$ cat src/rtl/y86_pkg.sv
// -----------------------------------------------------------------------------
// y86_pkg
// Shared definitions for the Y86-64 pipeline control logic: instruction codes,
// the "no register" id, status codes and the control FSM state type.
// No ports (package).
// -----------------------------------------------------------------------------
package y86_pkg;

    // Instruction codes
    localparam logic [3:0] I_NOP    = 4'h1;
    localparam logic [3:0] I_MRMOVQ = 4'h5;
    localparam logic [3:0] I_OPQ    = 4'h6;
    localparam logic [3:0] I_JXX    = 4'h7;
    localparam logic [3:0] I_RET    = 4'h9;
    localparam logic [3:0] I_POPQ   = 4'hB;

    // Register id meaning "no register"
    localparam logic [3:0] RNONE    = 4'hF;

    // Status codes
    localparam logic [2:0] S_AOK    = 3'd1;
    localparam logic [2:0] S_HLT    = 3'd2;
    localparam logic [2:0] S_ADR    = 3'd3;
    localparam logic [2:0] S_INS    = 3'd4;

    // Control FSM states
    typedef enum logic [1:0] {
        FLUSH  = 2'd0,
        RUN    = 2'd1,
        HALTED = 2'd2
    } fsm_t;

    // True for instructions that write a register from memory in the M stage
    function automatic logic is_mem_load(input logic [3:0] icode);
        return (icode == I_MRMOVQ) || (icode == I_POPQ);
    endfunction

endpackage

$ cat src/rtl/pipe_perf_cnt.sv
// -----------------------------------------------------------------------------
// pipe_perf_cnt
// One saturating performance counter. Sticks at all-ones instead of wrapping.
// A clear (or reset) wins over a same-cycle increment.
// Ports:
//   clk    in   1      clock
//   reset  in   1      synchronous, active-high
//   inc    in   1      add one this edge (ignored when saturated)
//   clr    in   1      zero the counter this edge
//   cnt    out  CNT_W  current count (registered)
//   sat    out  1      counter is at all-ones
// -----------------------------------------------------------------------------
module pipe_perf_cnt #(
    parameter int CNT_W = 32
) (
    input  logic             clk,
    input  logic             reset,
    input  logic             inc,
    input  logic             clr,
    output logic [CNT_W-1:0] cnt,
    output logic             sat
);

    localparam logic [CNT_W-1:0] ONE = {{(CNT_W-1){1'b0}}, 1'b1};

    assign sat = &cnt;

    // Count register: clear has priority, increment stops at all-ones
    always_ff @(posedge clk) begin
        if (reset || clr) begin
            cnt <= '0;
        end else if (inc && !sat) begin
            cnt <= cnt + ONE;
        end else begin
            cnt <= cnt;
        end
    end

endmodule

$ cat src/rtl/pipe_hazard_ctrl.sv
// -----------------------------------------------------------------------------
// pipe_hazard_ctrl
// Pipeline control unit for the 5-stage Y86-64 core. Produces the stall/bubble
// controls for the F/D/E/M/W pipeline registers and the E-stage CC write
// enable, runs a FLUSH/RUN/HALTED state machine and keeps four saturating
// performance counters. Control outputs are combinational because the
// pipeline registers consume them in the same cycle.
// Ports:
//   clk, reset                  clock, synchronous active-high reset
//   D_icode, d_srcA, d_srcB     decode-stage icode and source registers
//   E_icode, E_dstM, e_Cnd      execute-stage icode, load destination, jXX cond
//   M_icode, m_stat             memory-stage icode and produced status
//   W_stat, W_icode             writeback-stage status and icode
//   clr_cnt                     synchronous clear of the perf counters
//   F_stall..W_stall, cc_en     pipeline register controls / CC enable
//   halted                      core stopped on a non-AOK writeback status
//   cyc_cnt, ret_cnt,
//   lu_cnt, mp_cnt              RUN cycles, retirements, load-use stalls,
//                               mispredicts
// -----------------------------------------------------------------------------
module pipe_hazard_ctrl
    import y86_pkg::*;
#(
    parameter int CNT_W = 32
) (
    input  logic             clk,
    input  logic             reset,
    input  logic [3:0]       D_icode,
    input  logic [3:0]       d_srcA,
    input  logic [3:0]       d_srcB,
    input  logic [3:0]       E_icode,
    input  logic [3:0]       E_dstM,
    input  logic             e_Cnd,
    input  logic [3:0]       M_icode,
    input  logic [2:0]       m_stat,
    input  logic [2:0]       W_stat,
    input  logic [3:0]       W_icode,
    input  logic             clr_cnt,
    output logic             F_stall,
    output logic             D_stall,
    output logic             D_bubble,
    output logic             E_bubble,
    output logic             M_bubble,
    output logic             W_stall,
    output logic             cc_en,
    output logic             halted,
    output logic [CNT_W-1:0] cyc_cnt,
    output logic [CNT_W-1:0] ret_cnt,
    output logic [CNT_W-1:0] lu_cnt,
    output logic [CNT_W-1:0] mp_cnt
);

    fsm_t state_r;
    fsm_t state_s;

    logic lu_s;
    logic mp_s;
    logic rt_s;
    logic exc_s;
    logic w_bad_s;
    logic run_s;

    logic cyc_sat_s;
    logic ret_sat_s;
    logic lu_sat_s;
    logic mp_sat_s;

    // Hazard terms decoded from the current pipeline register contents
    always_comb begin
        lu_s    = is_mem_load(E_icode) && (E_dstM != RNONE) &&
                  ((E_dstM == d_srcA) || (E_dstM == d_srcB));
        mp_s    = (E_icode == I_JXX) && !e_Cnd;
        rt_s    = (D_icode == I_RET) || (E_icode == I_RET) || (M_icode == I_RET);
        w_bad_s = (W_stat != S_AOK);
        exc_s   = (m_stat != S_AOK) || w_bad_s;
    end

    // Next-state logic: FLUSH lasts one cycle, HALTED is left only via reset
    always_comb begin
        state_s = state_r;
        case (state_r)
            FLUSH:   state_s = RUN;
            RUN:     state_s = w_bad_s ? HALTED : RUN;
            HALTED:  state_s = HALTED;
            default: state_s = FLUSH;
        endcase
    end

    // State register
    always_ff @(posedge clk) begin
        if (reset) begin
            state_r <= FLUSH;
        end else begin
            state_r <= state_s;
        end
    end

    // Pipeline controls; reset forces the flush pattern regardless of state
    always_comb begin
        F_stall  = 1'b1;
        D_stall  = 1'b0;
        D_bubble = 1'b1;
        E_bubble = 1'b1;
        M_bubble = 1'b1;
        W_stall  = 1'b0;
        cc_en    = 1'b0;
        if (reset) begin
            F_stall = 1'b1;
        end else begin
            case (state_r)
                FLUSH: begin
                    F_stall = 1'b1;
                end
                RUN: begin
                    // lu with rt: holding D already keeps the ret in place,
                    // so D must not also be bubbled
                    F_stall  = lu_s | rt_s;
                    D_stall  = lu_s;
                    D_bubble = mp_s | (rt_s & ~lu_s);
                    E_bubble = mp_s | lu_s;
                    M_bubble = exc_s;
                    W_stall  = w_bad_s;
                    cc_en    = ~exc_s;
                end
                HALTED: begin
                    D_stall  = 1'b1;
                    D_bubble = 1'b0;
                    W_stall  = 1'b1;
                end
                default: begin
                    F_stall = 1'b1;
                end
            endcase
        end
    end

    assign halted = (state_r == HALTED);
    assign run_s  = (state_r == RUN);

    pipe_perf_cnt #(.CNT_W(CNT_W)) u_cyc_cnt (
        .clk   (clk),
        .reset (reset),
        .inc   (run_s),
        .clr   (clr_cnt),
        .cnt   (cyc_cnt),
        .sat   (cyc_sat_s)
    );

    pipe_perf_cnt #(.CNT_W(CNT_W)) u_ret_cnt (
        .clk   (clk),
        .reset (reset),
        .inc   (run_s && !w_bad_s && (W_icode != I_NOP)),
        .clr   (clr_cnt),
        .cnt   (ret_cnt),
        .sat   (ret_sat_s)
    );

    pipe_perf_cnt #(.CNT_W(CNT_W)) u_lu_cnt (
        .clk   (clk),
        .reset (reset),
        .inc   (run_s && lu_s),
        .clr   (clr_cnt),
        .cnt   (lu_cnt),
        .sat   (lu_sat_s)
    );

    pipe_perf_cnt #(.CNT_W(CNT_W)) u_mp_cnt (
        .clk   (clk),
        .reset (reset),
        .inc   (run_s && mp_s),
        .clr   (clr_cnt),
        .cnt   (mp_cnt),
        .sat   (mp_sat_s)
    );

    // Saturation flags are informational only at this level
    logic unused_sat_s;
    assign unused_sat_s = cyc_sat_s ^ ret_sat_s ^ lu_sat_s ^ mp_sat_s;

endmodule

$ cat config.mk
export PLATFORM = asap7
export DESIGN_NAME = pipe_hazard_ctrl
export DESIGN_NICKNAME = d
export VERILOG_FILES = /design/src/rtl/y86_pkg.sv /design/src/rtl/pipe_perf_cnt.sv /design/src/rtl/pipe_hazard_ctrl.sv
export SDC_FILE = /design/constraint.sdc
export NUM_CORES = 1
export LEC_CHECK = 0
export BUFFER_PORTS_ARGS = -buffer_cell BUFx2_ASAP7_75t_R
export CAP_MARGIN = 20
export CORE_ASPECT_RATIO = 2
export CORE_MARGIN = 1
export CORE_UTILIZATION = 60
export CORNER = TC
export CTS_CLUSTER_SIZE = 28
export DETAILED_ROUTE_END_ITERATION = 7
export PLACE_DENSITY = 0.93
export SYNTH_ARGS = -nofsm -noshare
export SYNTH_HDL_FRONTEND = slang
export SYNTH_SLANG_ARGS = --single-unit
$ cat constraint.sdc
# times in ps, capacitances in fF
create_clock -name clk -period 810 [get_ports clk]
set_input_delay 0 -clock clk [delete_from_list [all_inputs] [get_ports clk]]
set_output_delay 0 -clock clk [all_outputs]
set_load 5 [all_outputs]
Yosys cells after proc, flatten, opt, wreduce, memory -nomap -nowiden
Index checks and enable logic that the tools add are counted.
- register bits: 130
- input port bits: 38
- output and inout bits: 136
- logic and storage cells: 73
- add/subtract/negate cells: 4
- eq/ne operators: 14
- multiplexer cells: 16
- bitwise operators: 6
- reduce and logical (&&, ||, !) cells: 28
- operators by type and width (cell ; count):
    32-bit by 1-bit adder with 32-bit output, second input constant ; 4
    32-bit AND reduction ; 4
    4-bit equality test, second input constant ; 4
    1-bit logical AND ; 11
    1-bit 2-to-1 mux ; 11
    4-bit by 3-bit equality test with 1-bit output, second input constant ; 2
    4-bit equality test ; 2
    1-bit zero test ; 6
    1-bit logical OR ; 6
    3-bit by 1-bit inequality test with 1-bit output, second input constant ; 2
    1-bit case mux with 2 select lines ; 3
    2-bit case mux with 3 select lines ; 1
    4-bit by 1-bit inequality test with 1-bit output, second input constant ; 1
    4-bit inequality test, second input constant ; 1
    1-bit bitwise OR ; 3
    2-bit by 1-bit equality test with 1-bit output, second input constant ; 1
    2-bit equality test, second input constant ; 1
    2-bit zero test ; 1
    2-bit 2-to-1 mux ; 1
    1-bit NOT ; 2
    1-bit AND ; 1

Logic depth before layout (Yosys ltp)
- word-level depth: 9
- depth in mapped cells: 8
- depth with buffers taken out: 6

Cells and area by module
A second synthesis with hierarchy kept.
- cells, all modules: 874
- area, all modules: 107.994 um^2
- by module, submodules not included (module ; instances ; cells an instance ; area each (um^2) ; sequential area each (um^2)):
    pipe_perf_cnt ; 4 ; 203 ; 25.398 ; 9.331
    pipe_hazard_ctrl ; 1 ; 62 ; 6.401 ; 0.583

Worst setup path before layout
Ideal clock, no wire load.
- path type: register to register
- from: reg u_lu_cnt.cnt[0]
- to: reg u_lu_cnt.cnt[12]
- setup time: 19.5 ps
- arrival time: 327.3 ps
- required time: 790.5 ps
- path slack: 463.2 ps
- cell stages (with the launch flop): 9
- buffers on the path: 2
- clock period less this slack: 346.8 ps
- cells stage by stage: DFFHQNx1 OR5x1 OR4x1 BUFx6f OR2x6 OAI21x1 BUFx6f OA211x2 OA21x2
- cells in the longest elaborated chain, start to end: 3
- elaborated cells between the ends (all ways): 4
- classes of those cells: add/sub (1); reduce/logical (3)
- ends and longest elaborated chain (element ; line ; RTL):
    start: declaration ; pipe_perf_cnt.sv:20 ; output logic [CNT_W-1:0] cnt,
    start signal: assignment ; pipe_perf_cnt.sv:33 ; cnt <= cnt + ONE;
    start signal: assignment ; pipe_perf_cnt.sv:35 ; cnt <= cnt;
    branches (longest 3 deep; another with 32-bit by 1-bit adder with 32-bit output) ; - ;
Several ways; the timed one is not identified.
A chain may end at the register's enable or synchronous reset.

Worst setup path in the final report
- from: reg u_lu_cnt.cnt[0]
- to: reg u_lu_cnt.cnt[19]
Same word-level chain as after synthesis.

==> metrics.yaml <==
p_seq_share_pct: 42.7
grt_pass1_vias: 7639
ioPinCount: 174
cts-root-buf: "BUFx4"
initial_core_util_pct: 61.1
hold_class: "in -> reg"
drive_gt1_share_pct: 37.2
synth_top_cell_area_share_pct: 37.6
cap_violations: 0
cts_num_sinks: 130
switchingPower_mw: 0.0908
ys_async_sr_fraction_pct: 0
synth_ff_type: "DFFHQNx1"
synth_area_leaders: "DFFHQNx1 38%, INVx1 6.6%, OR4x1 6.2%"
total_power_mw: 0.450
combPwrFrac_pct: 4.9
path_class: "reg -> reg"
first_pass_iters: 4
clkPwrFrac_pct: 52.4
area_delta_synth_final_pct: 20.9
setup_viol: 0
viasPerCell: 7.01
syn_area_um2: 101
fin_skew_ps: 6.41
route.detailed.drc: 0
wire_per_inst_um: 1.97
grt_overflow: 0
worstPathRequired_ps: 880
cts_resized: 0
yosys_warnings: 1
rsz0062_at_grt: "no"
p_per_area_nw_per_um2: 3690
antenna_cells: 0
clock_path_buffers: 2
fp.dieW_um: 11.2
rows: 67
setup_tns_ps: 0
syn_area_per_cell_um2: 0.124
hold_viol_final: 0
cts_hold_buf: 11
drt-total-wl_um: 2220
startpoint_type: "flip-flop"
endpoint_kind: "flip-flop"
most-common-layout-cells: "185 x BUFx2, 153 x INVx1, 130 x DFFHQNx1, 66 x OR3x1, 61 x OR4x1"
grt_pass1_wl_um: 3550
dieArea_um2: 227
ys_seq_elements: 130
grt_start_max_net_pins: 64
grt_usage_pct: 12.0
ant_nets: 0
synth_nets: 851
ir_worst_vdd_v: 0.00168
coreArea_um2: 165
postCtsSetupBuffers: 0
fin_crit_sh_pct: 53.8
max_freq_mhz: 2290
synth.distinct_cells: 39
routabilityCongestion: 0.559
p_int_mw: 0.359
hpwl_um: 1730
final_common_cell: "BUFx2"
numCtsBuffers: 17
finalCriticalPeriod_ps: 436
dr.first_iter.drc_count: 168
status: "complete, no violations"
sw_frac_of_total_pct: 20.2
clk_pin_slew_worst_paths_ps: 15
cts_tree: "done"
final_nets: 1024
synth-seq-area-share_pct: 37.6
slew_headroom_pct: 36.8
synthCells: 813
die_y_um: 20.3
drv_slew: 0
cts.htree.levels: 4
crit_fanout: 23
synth_top_cell_by_area: "DFFHQNx1"
tightestPinTransition_ps: 202
io_buffers: 173
vias: 7923
p_leak_nw: 118
clock_latency_ps: 85
arrival_ps: 506
-- cell usage after synthesis, types with 21 or more instances --
| cell type | count |
|---|---|
| AND2x2 | 33 |
| OR4x1 | 61 |
| OR3x1 | 66 |
| INVx1 | 153 |
| AND3x1 | 48 |
| OR2x2 | 31 |
| XNOR2x2 | 28 |
| DFFHQNx1 | 130 |
| BUFx2 | 24 |
| NAND2x1 | 26 |
| OA211x2 | 27 |
| NOR2x1 | 21 |
| OAI21x1 | 43 |
-- flip-flops by register name, indices dropped and copies added, names as in the netlist --
signal         cells
state_r            2
u_cyc_cnt.cnt     32
u_ret_cnt.cnt     32
u_lu_cnt.cnt      32
u_mp_cnt.cnt      32
-- routing by layer --
metal	vias up	global-route usage, %	wire, um
M7	-	0	0
M6	0	0	0
M5	0	4.04	93
M4	104	3.93	222
M3	526	27.7	1220
M2	4186	22.1	686
M1	3107	-	-
-- path summary, 6_finish.rpt --
| kind | start | endpoint | slack, ps | cells after the start |
|---|---|---|---|---|
| worst max register to register | u_lu_cnt.cnt[0] | u_lu_cnt.cnt[19] | 374 | 6 |
| worst min-delay path | W_stat[2] | u_ret_cnt.cnt[12] | 3 | 5 |
| worst max-delay path | u_lu_cnt.cnt[0] | u_lu_cnt.cnt[19] | 374 | 6 |
| worst min register to register | u_ret_cnt.cnt[31] | u_ret_cnt.cnt[31] | 57 | 1 |
-- worst max-delay path, stage by stage, from the launching register on --
cell and delay, ps:
DFFHQNx1 68, OR5x1 73, OR4x1 67, OR2x6 38
OAI21x1 89, OR4x1 53, OA211x2 32
-- area by class of cell --
| type | count | area, um2 |
|---|---|---|
| multi-input combinational | 498 | 53.6 |
| tap | 134 | 3.91 |
| fill | 776 | 43.1 |
| clock inverter | 2 | 0.175 |
| clock buffer | 28 | 6.09 |
| timing repair buffer | 186 | 13.6 |
| inverter | 153 | 6.69 |
| sequential | 130 | 37.9 |
-- metrics by stage --
stage / area, um2 / setup slack (ps) / instances / hold slack, ps / util (%)
floorplan: 101 / 463 / 813 / -3.53 / -
global placement: 115 / 377 / 1090 / 30.3 / 69.6
detailed placement: 115 / 372 / 1090 / 30.1 / 69.6
CTS: 122 / 375 / 1131 / 0.571 / 73.9
global route: 122 / 364 / 1131 / 2.43 / 73.9
finish: 122 / 374 / 1131 / 3.12 / 73.9
-- power groups by stage --
stage	Sequential, mW	Combinational [mW]	Clock, mW
2_1_floorplan	0.198	0.0152	0
3_3_place_gp	0.198	0.0207	0
3_5_place_dp	0.198	0.0209	0
4_1_cts	0.192	0.0219	0.237
5_1_grt	0.192	0.0229	0.242
6_report	0.192	0.0219	0.236
-- cell families after synthesis --
| kind of cell | count (synthesis) | synth area share, % |
|---|---|---|
| and+or+nand+nor | 331 | 31.4 |
| buffers and inverters | 185 | 9.32 |
| DFF | 130 | 37.6 |
| AOI/OAI and AO/OA | 127 | 15.3 |
| xor gates and xnor gates | 40 | 6.41 |
Note: power is estimated with default switching activity, not from simulation.
